$ cat src/rtl/res_port_arbiter_if.sv
// Request/response and RAM-side signal bundle for res_port_arbiter.
// slave is the arbiter's view; master is the view of the engines and RAM around it.
interface res_port_arbiter_if #(
    parameter int N_REQ = 3,
    parameter int AW    = 14,
    parameter int DW    = 8
);
    logic [N_REQ-1:0]    req;
    logic [N_REQ-1:0]    req_we;
    logic [N_REQ*AW-1:0] req_addr;
    logic [N_REQ*DW-1:0] req_wdata;
    logic [N_REQ-1:0]    gnt;
    logic [N_REQ-1:0]    rvalid;
    logic [DW-1:0]       rdata;
    logic                busy;
    logic                res_rd;
    logic                res_wr;
    logic [AW-1:0]       res_addr;
    logic [DW-1:0]       res_do;
    logic [DW-1:0]       res_di;

    modport slave (
        input  req, req_we, req_addr, req_wdata, res_di,
        output gnt, rvalid, rdata, busy, res_rd, res_wr, res_addr, res_do
    );

    modport master (
        output req, req_we, req_addr, req_wdata, res_di,
        input  gnt, rvalid, rdata, busy, res_rd, res_wr, res_addr, res_do
    );
endinterface

$ cat src/rtl/res_port_arbiter.sv
// Shares the single-port result RAM among the distance-transform engines.
// Define ARB_RR_EN for round-robin arbitration; otherwise lowest index wins.
module res_port_arbiter #(
    parameter int N_REQ  = 3,
    parameter int AW     = 14,
    parameter int DW     = 8,
    parameter int RD_LAT = 1
) (
    input  logic             clk,
    input  logic             reset,
    res_port_arbiter_if.slave bus
);
    localparam int IDW = (N_REQ > 2) ? $clog2(N_REQ) : 1;

    logic [IDW-1:0]   gnt_id;
    logic             gnt_any;
    logic [N_REQ-1:0] gnt;
    logic             sel_we;
    logic [AW-1:0]    sel_addr;
    logic [DW-1:0]    sel_wdata;

    logic             res_rd_q, res_wr_q;
    logic [AW-1:0]    res_addr_q;
    logic [DW-1:0]    res_do_q;
    logic [RD_LAT:0]  tag_vld_q;
    logic [IDW-1:0]   tag_id_q [RD_LAT+1];
    logic [N_REQ-1:0] rvalid_q, rvalid_d;
    logic [DW-1:0]    rdata_q;

`ifdef ARB_RR_EN
    logic [IDW-1:0] ptr_q, ptr_d;

    function automatic int rr_idx(input logic [IDW-1:0] base, input int k);
        int s;
        s = int'(base) + k;
        return (s >= N_REQ) ? s - N_REQ : s;
    endfunction

    // NOTE: every always_comb output gets a default first, so no path leaves it unassigned and infers a latch.
    always_comb begin
        gnt_id  = '0;
        gnt_any = 1'b0;
        for (int k = 0; k < N_REQ; k++) begin
            if (!gnt_any && bus.req[rr_idx(ptr_q, k)]) begin
                gnt_any = 1'b1;
                gnt_id  = IDW'(rr_idx(ptr_q, k));
            end
        end
    end

    always_comb begin
        ptr_d = ptr_q;
        if (gnt_any) ptr_d = (gnt_id == IDW'(N_REQ - 1)) ? '0 : gnt_id + 1'b1;
    end

    always_ff @(posedge clk or negedge reset) begin
        if (!reset) ptr_q <= '0;
        else        ptr_q <= ptr_d;
    end
`else
    // Scanning downwards lets the lowest requesting index overwrite the others.
    always_comb begin
        gnt_id  = '0;
        gnt_any = 1'b0;
        for (int i = N_REQ - 1; i >= 0; i--) begin
            if (bus.req[i]) begin
                gnt_any = 1'b1;
                gnt_id  = IDW'(i);
            end
        end
    end
`endif

    always_comb begin
        gnt = '0;
        if (gnt_any) gnt[gnt_id] = 1'b1;
    end

    assign sel_we    = bus.req_we[gnt_id];
    assign sel_addr  = bus.req_addr[gnt_id*AW +: AW];
    assign sel_wdata = bus.req_wdata[gnt_id*DW +: DW];

    // NOTE: registers take non-blocking assignments so every flop samples pre-edge values.
    always_ff @(posedge clk or negedge reset) begin
        if (!reset) begin
            res_rd_q   <= 1'b0;
            res_wr_q   <= 1'b0;
            res_addr_q <= '0;
            res_do_q   <= '0;
        end else begin
            res_rd_q <= gnt_any && !sel_we;
            res_wr_q <= gnt_any && sel_we;
            if (gnt_any)           res_addr_q <= sel_addr;
            if (gnt_any && sel_we) res_do_q   <= sel_wdata;
        end
    end

    // NOTE: the tag pipeline is reset entry by entry so a reset drops every read in flight.
    always_ff @(posedge clk or negedge reset) begin
        if (!reset) begin
            tag_vld_q <= '0;
            for (int s = 0; s <= RD_LAT; s++) tag_id_q[s] <= '0;
        end else begin
            tag_vld_q[0] <= gnt_any && !sel_we;
            tag_id_q[0]  <= gnt_id;
            for (int s = 1; s <= RD_LAT; s++) begin
                tag_vld_q[s] <= tag_vld_q[s-1];
                tag_id_q[s]  <= tag_id_q[s-1];
            end
        end
    end

    always_comb begin
        rvalid_d = '0;
        if (tag_vld_q[RD_LAT]) rvalid_d[tag_id_q[RD_LAT]] = 1'b1;
    end

    // The last tag stage lines up with the cycle res_di is valid.
    always_ff @(posedge clk or negedge reset) begin
        if (!reset) begin
            rvalid_q <= '0;
            rdata_q  <= '0;
        end else begin
            rvalid_q <= rvalid_d;
            if (tag_vld_q[RD_LAT]) rdata_q <= bus.res_di;
        end
    end

    assign bus.gnt      = gnt;
    assign bus.rvalid   = rvalid_q;
    assign bus.rdata    = rdata_q;
    assign bus.busy     = |tag_vld_q;
    assign bus.res_rd   = res_rd_q;
    assign bus.res_wr   = res_wr_q;
    assign bus.res_addr = res_addr_q;
    assign bus.res_do   = res_do_q;
endmodule

$ cat src/flat_wrapper.sv
// flat-port wrapper written by rule: the top's interface ports become plain ports
module res_port_arbiter_flat 
#(
    parameter int N_REQ  = 3,
    parameter int AW     = 14,
    parameter int DW     = 8,
    parameter int RD_LAT = 1
)
  (clk, reset, bus_req, bus_req_we, bus_req_addr, bus_req_wdata, bus_res_di, bus_gnt, bus_rvalid, bus_rdata, bus_busy, bus_res_rd, bus_res_wr, bus_res_addr, bus_res_do);
  res_port_arbiter_if #(.N_REQ(N_REQ), .AW(AW), .DW(DW)) bus_i ();
  input  logic clk;
  input  logic reset;
  input wire logic [$bits(bus_i.req)-1:0] bus_req;
  input wire logic [$bits(bus_i.req_we)-1:0] bus_req_we;
  input wire logic [$bits(bus_i.req_addr)-1:0] bus_req_addr;
  input wire logic [$bits(bus_i.req_wdata)-1:0] bus_req_wdata;
  input wire logic [$bits(bus_i.res_di)-1:0] bus_res_di;
  output wire logic [$bits(bus_i.gnt)-1:0] bus_gnt;
  output wire logic [$bits(bus_i.rvalid)-1:0] bus_rvalid;
  output wire logic [$bits(bus_i.rdata)-1:0] bus_rdata;
  output wire logic [$bits(bus_i.busy)-1:0] bus_busy;
  output wire logic [$bits(bus_i.res_rd)-1:0] bus_res_rd;
  output wire logic [$bits(bus_i.res_wr)-1:0] bus_res_wr;
  output wire logic [$bits(bus_i.res_addr)-1:0] bus_res_addr;
  output wire logic [$bits(bus_i.res_do)-1:0] bus_res_do;
  assign bus_i.req = bus_req;
  assign bus_i.req_we = bus_req_we;
  assign bus_i.req_addr = bus_req_addr;
  assign bus_i.req_wdata = bus_req_wdata;
  assign bus_i.res_di = bus_res_di;
  assign bus_gnt = bus_i.gnt;
  assign bus_rvalid = bus_i.rvalid;
  assign bus_rdata = bus_i.rdata;
  assign bus_busy = bus_i.busy;
  assign bus_res_rd = bus_i.res_rd;
  assign bus_res_wr = bus_i.res_wr;
  assign bus_res_addr = bus_i.res_addr;
  assign bus_res_do = bus_i.res_do;
  res_port_arbiter #(.N_REQ(N_REQ), .AW(AW), .DW(DW), .RD_LAT(RD_LAT)) u_core (.clk(clk), .reset(reset), .bus(bus_i));
endmodule
$ cat config.mk
export PLATFORM = asap7
export DESIGN_NAME = res_port_arbiter_flat
export DESIGN_NICKNAME = d
export VERILOG_FILES = /design/src/rtl/res_port_arbiter_if.sv /design/src/rtl/res_port_arbiter.sv /design/src/flat_wrapper.sv
export SDC_FILE = /design/constraint.sdc
export NUM_CORES = 1
export LEC_CHECK = 0
export ABC_AREA = 1
export ABC_CLOCK_PERIOD_IN_PS = 150
export BUFFER_PORTS_ARGS = -buffer_cell BUFx2_ASAP7_75t_R
export CAP_MARGIN = 10
export CORE_MARGIN = 1.2
export CORE_UTILIZATION = 40
export CORNER = BC
export CTS_CLUSTER_SIZE = 30
export DETAILED_ROUTE_END_ITERATION = 10
export GPL_TIMING_DRIVEN = 0
export PLACE_DENSITY_LB_ADDON = 0.15
export SETUP_SLACK_MARGIN = 50.0
export SLEW_MARGIN = 20
export SYNTH_ARGS = -nofsm -noshare
export SYNTH_HDL_FRONTEND = slang
export SYNTH_SLANG_ARGS = --single-unit
$ cat constraint.sdc
# times in ps, capacitances in fF
create_clock -name clk -period 150 [get_ports clk]
set_input_delay 30 -clock clk [delete_from_list [all_inputs] [get_ports clk]]
set_output_delay 30 -clock clk [all_outputs]
set_load 10 [all_outputs]
==> flow_summary_export.csv, run 1 <==
group,metric,value,unit
pwr,power_density,22500,mW/mm^2
timing,max_freq,6160,MHz
pwr,power.share.sequential,28.7,%
pwr,netSwitchingFraction,43.2,%
clock_tree,path_clk_slew,31,ps
floorplanning,fp.dieW,11.9,um
clock_tree,htreeDepth,2,
run_status,status,"complete, but fails checks",
logic_synthesis,syn_area,36.4,sq um
place,io_buffers,119,
timing,worst_pin_slew,138,ps
drt,drt-m2-wl,327,um
timing,skew,3.04,ps
pwr,power.switching,0.634,mW
global_route,first_global_vias,3353,
drt,routed-via-count,3339,
floorplanning,fp.coreArea,86.8,sq um
drt,wl,1.02,mm
pwr,leakage,38.7,nW
drt,wl_m4,117,um
finish,antenna_cells,0,
clock_tree,cts.sinks,40,
drt,ant_nets,0,
finish,layout_commonest_cell,"BUFx2",
global_route,grt_pass1_wl,1.58,mm
place,dp_slack,-30.9,ps
job,cap_violations,0,
timing,setup_violations,2,
finish,layout_common_cells,"106 x BUFx2, 52 x BUFx3, 51 x BUFx6f, 40 x DFFASRHQNx1, 40 x TIEHIx1",
logic_synthesis,yosys-top-cells-area,"DFFASRHQNx1 42%, OAI21x1 10%, AOI211x1 6.7%",
timing,setup_ws,-12.4,ps
timing,tns,-23.3,ps
logic_synthesis,syn_area_per_cell,0.140,sq um
drt,viasPerCell,5.72,
global_route,gr-usage-all-layers,8.74,%
clock_tree,cts_root_buffer,"BUFx2",
timing,finalMaxSlewViolations,0,
timing,max_slew_margin,57.0,%
place,gp_congestion,0.539,
drt,drc,0,
place,place_inst,486,
pwr,combPwrFrac,56.9,%
pwr,p_int,0.832,mW
clock_tree,cts_tree,"done",
pwr,ir_drop,7.16,mV
logic_synthesis,syn_inst,260,
finish,final_cells,584,
worst_setup_path,critPathLaunchType,"flop",
drt,wire_per_inst,1.74,um
run_status,violations,"negative setup slack",
logic_synthesis,yosysTopAreaCellShare,41.7,%
drt,dr.pass1.iters,4,
floorplanning,die-area,142,sq um
logic_synthesis,post_synth_num_cell_types,22,
clock_tree,cts_inserted_buffers,5,
pwr,p_clk_share,14.5,%
worst_setup_path,crit_required,120,ps
hold_path,hold_class,"in2reg",
timing,finalHoldViolCount,0,
floorplanning,rows,34,
worst_setup_path,critical_path_class,"reg2out",
logic_synthesis,synth_seq_cells,40,
timing,fin_crit_sh,108,%
worst_setup_path,critPathCaptureType,"output port",
finish,area_growth,79.0,%
timing,rsz0062_at_grt,"true",
finish,final_net_count,597,
global_route,grt-ovfl-total,0,
global_route,grt_max_degree,41,
finish,final_core_util,75.0,%
floorplanning,fp.dieH,11.9,um
worst_setup_path,cp_data_arrival_time,132,ps
finish,drive_above_1_share,57.0,%
drt,dr.first_iter.drc_count,66,
clock_tree,clk_path_buf_depth,2,
worst_setup_path,cp_max_fo,2,
logic_synthesis,yosys_warnings,1,
logic_synthesis,seq_area_frac_synth,41.7,%
drt,m3_wirelength,505,um
drt,routed.top_layer,"M5",
timing,whs,1.94,ps
worst_setup_path,r2r_slack,20,ps
logic_synthesis,synth_area_leader_cell,"DFFASRHQNx1",
place,dpl.hpwl,671,um
floorplanning,start_util,41.9,%
timing,fin_crit,162,ps
clock_tree,clk_latency,40,ps
floorplanning,num_io_pins,121,
## state kept, by name, indices dropped and copies added, names as in the netlist
signal,flops
u_core.bus.res_addr,14
u_core.bus.rdata,8
u_core.bus.res_do,8
u_core.tag_id_q,4
u_core.bus.rvalid,3
u_core.tag_vld_q,2
u_core.bus.res_wr,1
## cell families (layout without fill, tap and decap cells)
kind of cell | after synthesis | after routing | share of synthesized area, %
compound gates | 78 | 78 | 27.7
buf+inv | 72 | 289 | 12.8
flops | 40 | 40 | 41.7
other cells | 1 | 40 | 0.120
simple gates | 69 | 69 | 17.6
## layout make-up
type                       instances  area (sq um)
tie                               40          1.75
multi-input combinational        147          17.8
clock buffer                       5         0.365
sequential                        40          15.2
timing repair buffer             209          21.3
fill                             400          21.7
inverter                          56          3.21
buffer                            16          3.25
clock inverter                     3         0.262
tap                               68          1.98
## critical path, cell delays in order, from the launching register on
cell	delay, ps
DFFASRHQNx1	59
NAND2x2	13
BUFx6f	17
## power by group through the flow
stage          clock network (mW)  registers (mW)  logic, mW
2_1_floorplan                   0           0.433      0.407
3_3_place_gp                    0           0.435      0.548
3_5_place_dp                    0           0.436      0.551
4_1_cts                     0.213           0.420      0.790
5_1_grt                     0.226           0.424      0.860
6_report                    0.212           0.420      0.834
## per-stage QoR
step | total power [mW] | area [sq um]
after floorplan | 0.840 | 39.3
after global placement | 0.983 | 50.0
after detailed placement | 0.986 | 50.0
after CTS | 1.42 | 62.6
after global routing | 1.51 | 65.1
final | 1.47 | 65.1
## cells in the mapped netlist
library cell / number
INVx1: 53
DFFASRHQNx1: 40
OAI21x1: 32
NAND2x1: 27
AND3x1: 17
NOR2x1: 17
AOI211x1: 14
OAI22x1: 14
AOI21x1: 10
AO21x1: 8
BUFx2: 6
BUFx6f: 5
BUFx12f: 3
AND2x2: 2
BUFx3: 2
NAND2x2: 2
NAND3x1: 2
NOR2x2: 2
INVx2: 1
INVx3: 1
INVx4: 1
TIEHIx1: 1
## layer usage
metal / vias to the layer above / GRT usage (%)
M3: 218 / 18.1
M2: 1757 / 17.5
M5: 0 / 3.13
M1: 1300 / -
M4: 64 / 3.95
M7: - / 0
M6: 0 / 0
## worst paths after layout
check / from / end / cells after the start
min in group asynchronous: reset / u_core.bus.res_addr[11]$_DFFE_PN0P_ / 1
worst max-delay path: u_core.tag_vld_q[0]$_DFF_PN0_ / bus_busy / 2
worst min register to register: u_core.tag_id_q[3]$_DFF_PN0_ / u_core.tag_id_q[1]$_DFF_PN0_ / 1
worst min-delay path: bus_req_addr[35] / u_core.bus.res_addr[7]$_DFFE_PN0P_ / 3
worst max register to register: u_core.tag_vld_q[1]$_DFF_PN0_ / u_core.bus.rdata[4]$_DFFE_PN0P_ / 5
max in group asynchronous: reset / u_core.tag_id_q[2]$_DFF_PN0_ / 1
## what timing repair did
item                                    CTS  global route
setup buffers                            46            18
gates resized for setup                 186             9
gates cloned                              5             0
hold buffers                             16             5
hold endpoints to repair                 16             5
pin swaps                                27            16
endpoints found under the setup margin   74            74
(Power assumes the default switching activity.)
==> run 2: changes to the inputs <==
--- a/config.mk
+++ b/config.mk
@@ -9,8 +9,10 @@
 export ABC_CLOCK_PERIOD_IN_PS = 150
 export BUFFER_PORTS_ARGS = -buffer_cell BUFx2_ASAP7_75t_R
 export CAP_MARGIN = 10
+export CELL_PAD_IN_SITES_DETAIL_PLACEMENT = 1
+export CELL_PAD_IN_SITES_GLOBAL_PLACEMENT = 1
 export CORE_MARGIN = 1.2
-export CORE_UTILIZATION = 40
+export CORE_UTILIZATION = 34
 export CORNER = BC
 export CTS_CLUSTER_SIZE = 30
 export DETAILED_ROUTE_END_ITERATION = 10
==> run 2 against run 1 <==
Against the previous run:
- the flow still finishes with violations (negative setup slack)
- clock power increased by 11%
- die area is 14% higher
- sequential share of layout area fell by 0.61 points
- sequential power about the same
- first-iteration DRC count down 62%
- clock skew decreased by 0.85 ps
- maximum frequency rose by 1.2%
- setup slack improved by 2.0 ps
- flip-flop and latch count stayed put
- count of clock-buffer cells in the layout grew 1
- combinational power increased by 3.6%
- highest routed layer unchanged
==> flow_summary_export.csv, run 2 (synthesis results as in run 1) <==
group,metric,value,unit
timing,max_freq,6230,MHz
job,cap_violations,0,
clock_tree,path_clk_slew,29,ps
drt,ant_nets,0,
clock_tree,clk_path_buf_depth,2,
timing,rsz0062_at_grt,"true",
place,dpl.hpwl,716,um
finish,drive_above_1_share,57.9,%
clock_tree,cts_inserted_buffers,5,
finish,fillers,798,
worst_setup_path,path_buf_inv,1,
global_route,grt_pass1_wl,1.75,mm
drt,wl,1.19,mm
hold_path,min_from,"bus_req_addr[7]",
finish,antenna_cells,0,
clock_tree,cts.sinks,40,
timing,skew,2.20,ps
worst_setup_path,max_stage_delay,58,ps
floorplanning,fp.dieH,12.7,um
worst_setup_path,critPathTopFamily,"flip-flops",
finish,final_net_count,613,
worst_setup_path,critical_path_class,"reg2out",
drt,drc,0,
finish,layout_commonest_cell,"BUFx2",
worst_setup_path,crit_slowest_cell,"DFFASRHQNx1",
pwr,total_power,1.52,mW
floorplanning,fp.coreArea,102,sq um
hold_path,hold_class,"in2reg",
timing,finalHoldViolCount,0,
hold_path,whs_path_depth,3,
drt,dr.first_iter.drc_count,25,
worst_setup_path,critPathCaptureType,"output port",
floorplanning,rows,37,
global_route,grt-ovfl-total,0,
drt,dr.pass1.iters,4,
worst_setup_path,worstReg2RegStart,"u_core.tag_vld_q[1]$_DFF_PN0_",
pwr,ir_drop,8.58,mV
timing,max_slew_margin,55.1,%
worst_setup_path,crit_required,120,ps
floorplanning,fp.dieW,12.7,um
timing,setup_violations,3,
place,dpl-instance-area,50.1,sq um
worst_setup_path,rr_endpoint,"u_core.bus.rdata[4]$_DFFE_PN0P_",
place,dp_slack,-32.4,ps
drt,routed-via-count,3442,
global_route,gr-usage-all-layers,8.33,%
pwr,power_density,22700,mW/mm^2
drt,viasPerCell,5.68,
clock_tree,cts_tree,"done",
pwr,leakage,41.0,nW
timing,setup_ws,-10.4,ps
hold_path,holdPathEnd,"u_core.bus.res_addr[7]$_DFFE_PN0P_",
run_status,violations,"negative setup slack",
worst_setup_path,crit_chain,"NAND2x2, BUFx6f",
timing,worst_pin_slew,144,ps
finish,largest_register_ffs,14,
clock_tree,clk_latency,40,ps
floorplanning,num_io_pins,121,
global_route,grt_max_degree,41,
timing,fin_crit,160,ps
worst_setup_path,r2r_slack,11,ps
drt,wire_per_inst,1.96,um
timing,whs,2.26,ps
worst_setup_path,rr_worst_depth,6,
floorplanning,die-area,162,sq um
timing,fin_crit_sh,107,%
finish,layout_common_cells,"110 x BUFx2, 62 x BUFx3, 51 x BUFx6f, 40 x DFFASRHQNx1, 40 x TIEHIx1",
finish,finalInstanceArea,66.9,sq um
clock_tree,htreeDepth,2,
global_route,first_global_vias,3535,
worst_setup_path,cp_data_arrival_time,130,ps
floorplanning,start_util,35.5,%
finish,area_growth,83.8,%
worst_setup_path,cp_max_fo,2,
timing,finalMaxSlewViolations,0,
run_status,status,"complete, but fails checks",
worst_setup_path,worst-path-stages,2,
place,gp_congestion,0.546,
clock_tree,cts_root_buffer,"BUFx2",
worst_setup_path,critPathLaunchType,"flop",
place,io_buffers,119,
[run 2: cell types whose count changed in the layout (fill, tap and decap cells not counted)]
cell     before  now
BUFx12f      19   21
BUFx2       106  110
BUFx3        52   62
BUFx4         0    1
BUFx4f        2    1
BUFx8         0    1
INVx4         4    3
INVx5         2    1
INVx6         0    1
NAND2x1      17   18
NAND2x2      12   11
NAND3x1       1    2
NAND3x2       1    0
[run 2: metal layers]
layer	up-vias	GRT usage, %	wire, um	share of wire, %
M1	1333	-	-	-
M2	1842	17.1	413	35
M3	196	16.4	589	50
M4	71	3.28	102	8.6
M5	0	4.15	80	6.8
M6	0	0	0	0
M7	-	0	0	0
[run 2: worst max-delay path by stage]
stage	from	end
after detailed placement	bus_req[0]	bus_gnt[2]
after floorplan	bus_req[1]	u_core.bus.res_do[6]$_DFFE_PN0P_
final	u_core.tag_vld_q[0]$_DFF_PN0_	bus_busy
after global routing	u_core.tag_vld_q[0]$_DFF_PN0_	bus_busy
after global placement	bus_req[0]	bus_gnt[2]
after CTS	u_core.tag_vld_q[0]$_DFF_PN0_	bus_busy
[run 2: worst reg2reg max path, stage by stage (launching register included)]
cell and delay [ps]:
DFFASRHQNx1 53, BUFx3 18, BUFx6f 13, INVx6 7, BUFx12f 15, NOR2x2 9
AO21x1 13
[run 2: repair_timing]
action,CTS,global route
pin swaps,19,12
setup buffers,52,24
endpoints found under the hold margin,22,3
endpoints found under the setup margin,74,74
gates resized for setup,184,15
gates cloned,5,0
hold buffers,22,3
[run 2: area by class of cell]
class / count / area, sq um / share of cell area [%]
buffer: 16 / 3.16 / 4.73
clock buffer: 6 / 0.539 / 0.807
clock inverter: 2 / 0.175 / 0.262
inverter: 56 / 3.22 / 4.82
multi-input combinational: 147 / 17.6 / 26.3
sequential: 40 / 15.2 / 22.7
tap: 74 / 2.16 / 3.23
tie: 40 / 1.75 / 2.62
timing repair buffer: 225 / 23.1 / 34.5
[run 2: where the power goes]
part / total [mW] / internal [mW] / switching (mW) / leakage, nW
clock: 0.235 / 0.0845 / 0.150 / 0.500
combinational: 0.864 / 0.412 / 0.452 / 35.9
sequential: 0.421 / 0.382 / 0.0387 / 4.60
total: 1.52 / 0.878 / 0.641 / 41.0
[run 2: stage by stage]
stage                     std cells  utilization [%]  setup TNS [ps]
final                           606             65.2           -19.8
after CTS                       579             62.2           -23.3
after detailed placement        492             48.9            -556
after global placement          492             48.9            -537
after global routing            606             65.2            -114
after floorplan                 299                -           -6.16
==> run 3: changes to the inputs <==
--- a/config.mk
+++ b/config.mk
@@ -19,6 +19,7 @@
 export GPL_TIMING_DRIVEN = 0
 export PLACE_DENSITY_LB_ADDON = 0.15
 export SETUP_SLACK_MARGIN = 50.0
+export SKIP_LAST_GASP = 1
 export SLEW_MARGIN = 20
 export SYNTH_ARGS = -nofsm -noshare
 export SYNTH_HDL_FRONTEND = slang
==> run 3 against run 2 <==
Against the previous run:
- the flow still finishes with violations (negative setup slack)
- count of clock-buffer cells in the layout is the same
- clock power is essentially flat
- routed wire length shrank 1.5%
- power shrank 0.61%
- die area is the same
- sequential power is essentially flat
- first-iteration DRC count grew 64%
- sequential share of layout area grew 0.099 points
- via count shrank 0.17%
- global-route usage is essentially flat
- maximum frequency is essentially flat
==> flow_summary_export.csv, run 3 (synthesis results as in run 1) <==
group,metric,value,unit
run_status,status,"complete, but fails checks",
worst_setup_path,critPathCaptureType,"output port",
global_route,grt_pass1_wl,1.75,mm
global_route,grt-ovfl-total,0,
pwr,power_density,22700,mW/mm^2
job,cap_violations,0,
timing,fin_crit_sh,107,%
hold_path,hold_class,"in2reg",
worst_setup_path,crit_required,120,ps
timing,fin_crit,160,ps
place,gp_congestion,0.546,
place,dpl-instance-area,50.1,sq um
worst_setup_path,cp_max_fo,2,
worst_setup_path,critPathTopFamily,"flip-flops",
floorplanning,start_util,35.5,%
clock_tree,clk_latency,40,ps
floorplanning,fp.coreArea,102,sq um
finish,fillers,807,
worst_setup_path,crit_chain,"NAND2x2, BUFx6f",
worst_setup_path,path_buf_inv,1,
timing,finalHoldViolCount,0,
finish,area_growth,83.0,%
clock_tree,path_clk_slew,29,ps
timing,worst_pin_slew,147,ps
floorplanning,num_io_pins,121,
finish,final_net_count,613,
drt,wire_per_inst,1.93,um
global_route,first_global_vias,3575,
timing,max_freq,6240,MHz
finish,layout_common_cells,"109 x BUFx2, 64 x BUFx3, 49 x BUFx6f, 40 x DFFASRHQNx1, 40 x TIEHIx1",
worst_setup_path,critical_path_class,"reg2out",
timing,max_slew_margin,54.2,%
timing,setup_ws,-10.3,ps
floorplanning,die-area,162,sq um
pwr,ir_drop,7.88,mV
clock_tree,cts.sinks,40,
clock_tree,cts_inserted_buffers,5,
timing,rsz0062_at_grt,"true",
worst_setup_path,crit_slowest_cell,"DFFASRHQNx1",
worst_setup_path,critPathLaunchType,"flop",
clock_tree,cts_tree,"done",
floorplanning,fp.dieH,12.7,um
finish,layout_commonest_cell,"BUFx2",
clock_tree,cts_root_buffer,"BUFx2",
floorplanning,rows,37,
worst_setup_path,cp_data_arrival_time,130,ps
drt,dr.first_iter.drc_count,41,
global_route,grt_max_degree,41,
pwr,leakage,40.6,nW
timing,skew,2.16,ps
timing,finalMaxSlewViolations,0,
drt,drt-m2-wl,398,um
drt,wl_m4,106,um
clock_tree,htreeDepth,2,
drt,viasPerCell,5.67,
finish,final_core_util,65.0,%
finish,antenna_cells,0,
place,io_buffers,119,
drt,routed-via-count,3436,
place,dpl.hpwl,716,um
global_route,gr-usage-all-layers,8.37,%
drt,drc,0,
finish,drive_above_1_share,57.7,%
drt,dr.pass1.iters,4,
finish,finalInstanceArea,66.6,sq um
run_status,violations,"negative setup slack",
floorplanning,fp.dieW,12.7,um
drt,m3_wirelength,581,um
drt,wl,1.17,mm
timing,setup_violations,5,
worst_setup_path,max_stage_delay,58,ps
finish,largest_register_ffs,14,
drt,ant_nets,0,
clock_tree,clk_path_buf_depth,2,
[run 3: what timing repair did]
| action | 4_1_cts | 5_1_grt |
|---|---|---|
| setup buffers | 52 | 24 |
| resized for setup | 176 | 17 |
| endpoints found under the hold margin | 22 | 2 |
| gates cloned | 5 | 1 |
| setup endpoints to repair | 74 | 74 |
| hold buffers | 22 | 2 |
| pin swaps | 19 | 15 |
[run 3: final cells by class]
| cell class | count | area [sq um] | area share, % |
|---|---|---|---|
| Clock buffer | 6 | 0.539 | 0.810 |
| Tap cell | 74 | 2.16 | 3.24 |
| Tie cell | 40 | 1.75 | 2.63 |
| Sequential cell | 40 | 15.2 | 22.8 |
| Clock inverter | 2 | 0.175 | 0.263 |
| Timing Repair Buffer | 225 | 22.9 | 34.4 |
| Multi-Input combinational cell | 147 | 17.6 | 26.4 |
| Buffer | 16 | 3.13 | 4.71 |
| Inverter | 56 | 3.21 | 4.82 |
[run 3: power by group]
| group | leakage [nW] | switching [mW] | internal (mW) |
|---|---|---|---|
| registers | 4.60 | 0.0387 | 0.382 |
| clock network | 0.500 | 0.151 | 0.0845 |
| logic | 35.5 | 0.449 | 0.406 |
[run 3: worst paths after layout]
kind | from | end | slack (ps) | cells past startpoint
max | u_core.tag_vld_q[0]$_DFF_PN0_ | bus_busy | -10 | 2
min | bus_req_addr[8] | u_core.bus.res_addr[8]$_DFFE_PN0P_ | 2 | 3
min in group asynchronous | reset | u_core.bus.res_addr[11]$_DFFE_PN0P_ | 6 | 1
min reg2reg | u_core.tag_id_q[3]$_DFF_PN0_ | u_core.tag_id_q[1]$_DFF_PN0_ | 27 | 1
max reg2reg | u_core.tag_vld_q[1]$_DFF_PN0_ | u_core.bus.rvalid[0]$_DFF_PN0_ | 23 | 4
max in group asynchronous | reset | u_core.bus.res_do[6]$_DFFE_PN0P_ | 109 | 1
[run 3: metal layers]
layer,up-vias,share of wire [%],global-route usage [%]
M5,2,6.9,4.10
M6,0,0,0
M1,1333,-,-
M7,-,0,0
M2,1835,34,16.3
M4,70,9.1,3.43
M3,196,50,17.1
[run 3: per-stage QoR]
| stage | hold WS, ps | std cells | setup TNS [ps] | total power [mW] | setup slack (ps) |
|---|---|---|---|---|---|
| final | 2.39 | 606 | -19.9 | 1.51 | -10.3 |
| after global routing | 0.156 | 606 | -126 | 1.56 | -17.4 |
| after CTS | 0.319 | 579 | -23.3 | 1.45 | -13.0 |
| after detailed placement | 31.3 | 492 | -556 | 0.989 | -32.4 |
| after global placement | 31.1 | 492 | -537 | 0.985 | -31.3 |
| after floorplan | 13.1 | 299 | -6.16 | 0.840 | -1.38 |
[run 3: worst min-delay path: stages]
cell,delay (ps)
BUFx2,11
AOI211x1,10
OAI22x1,7
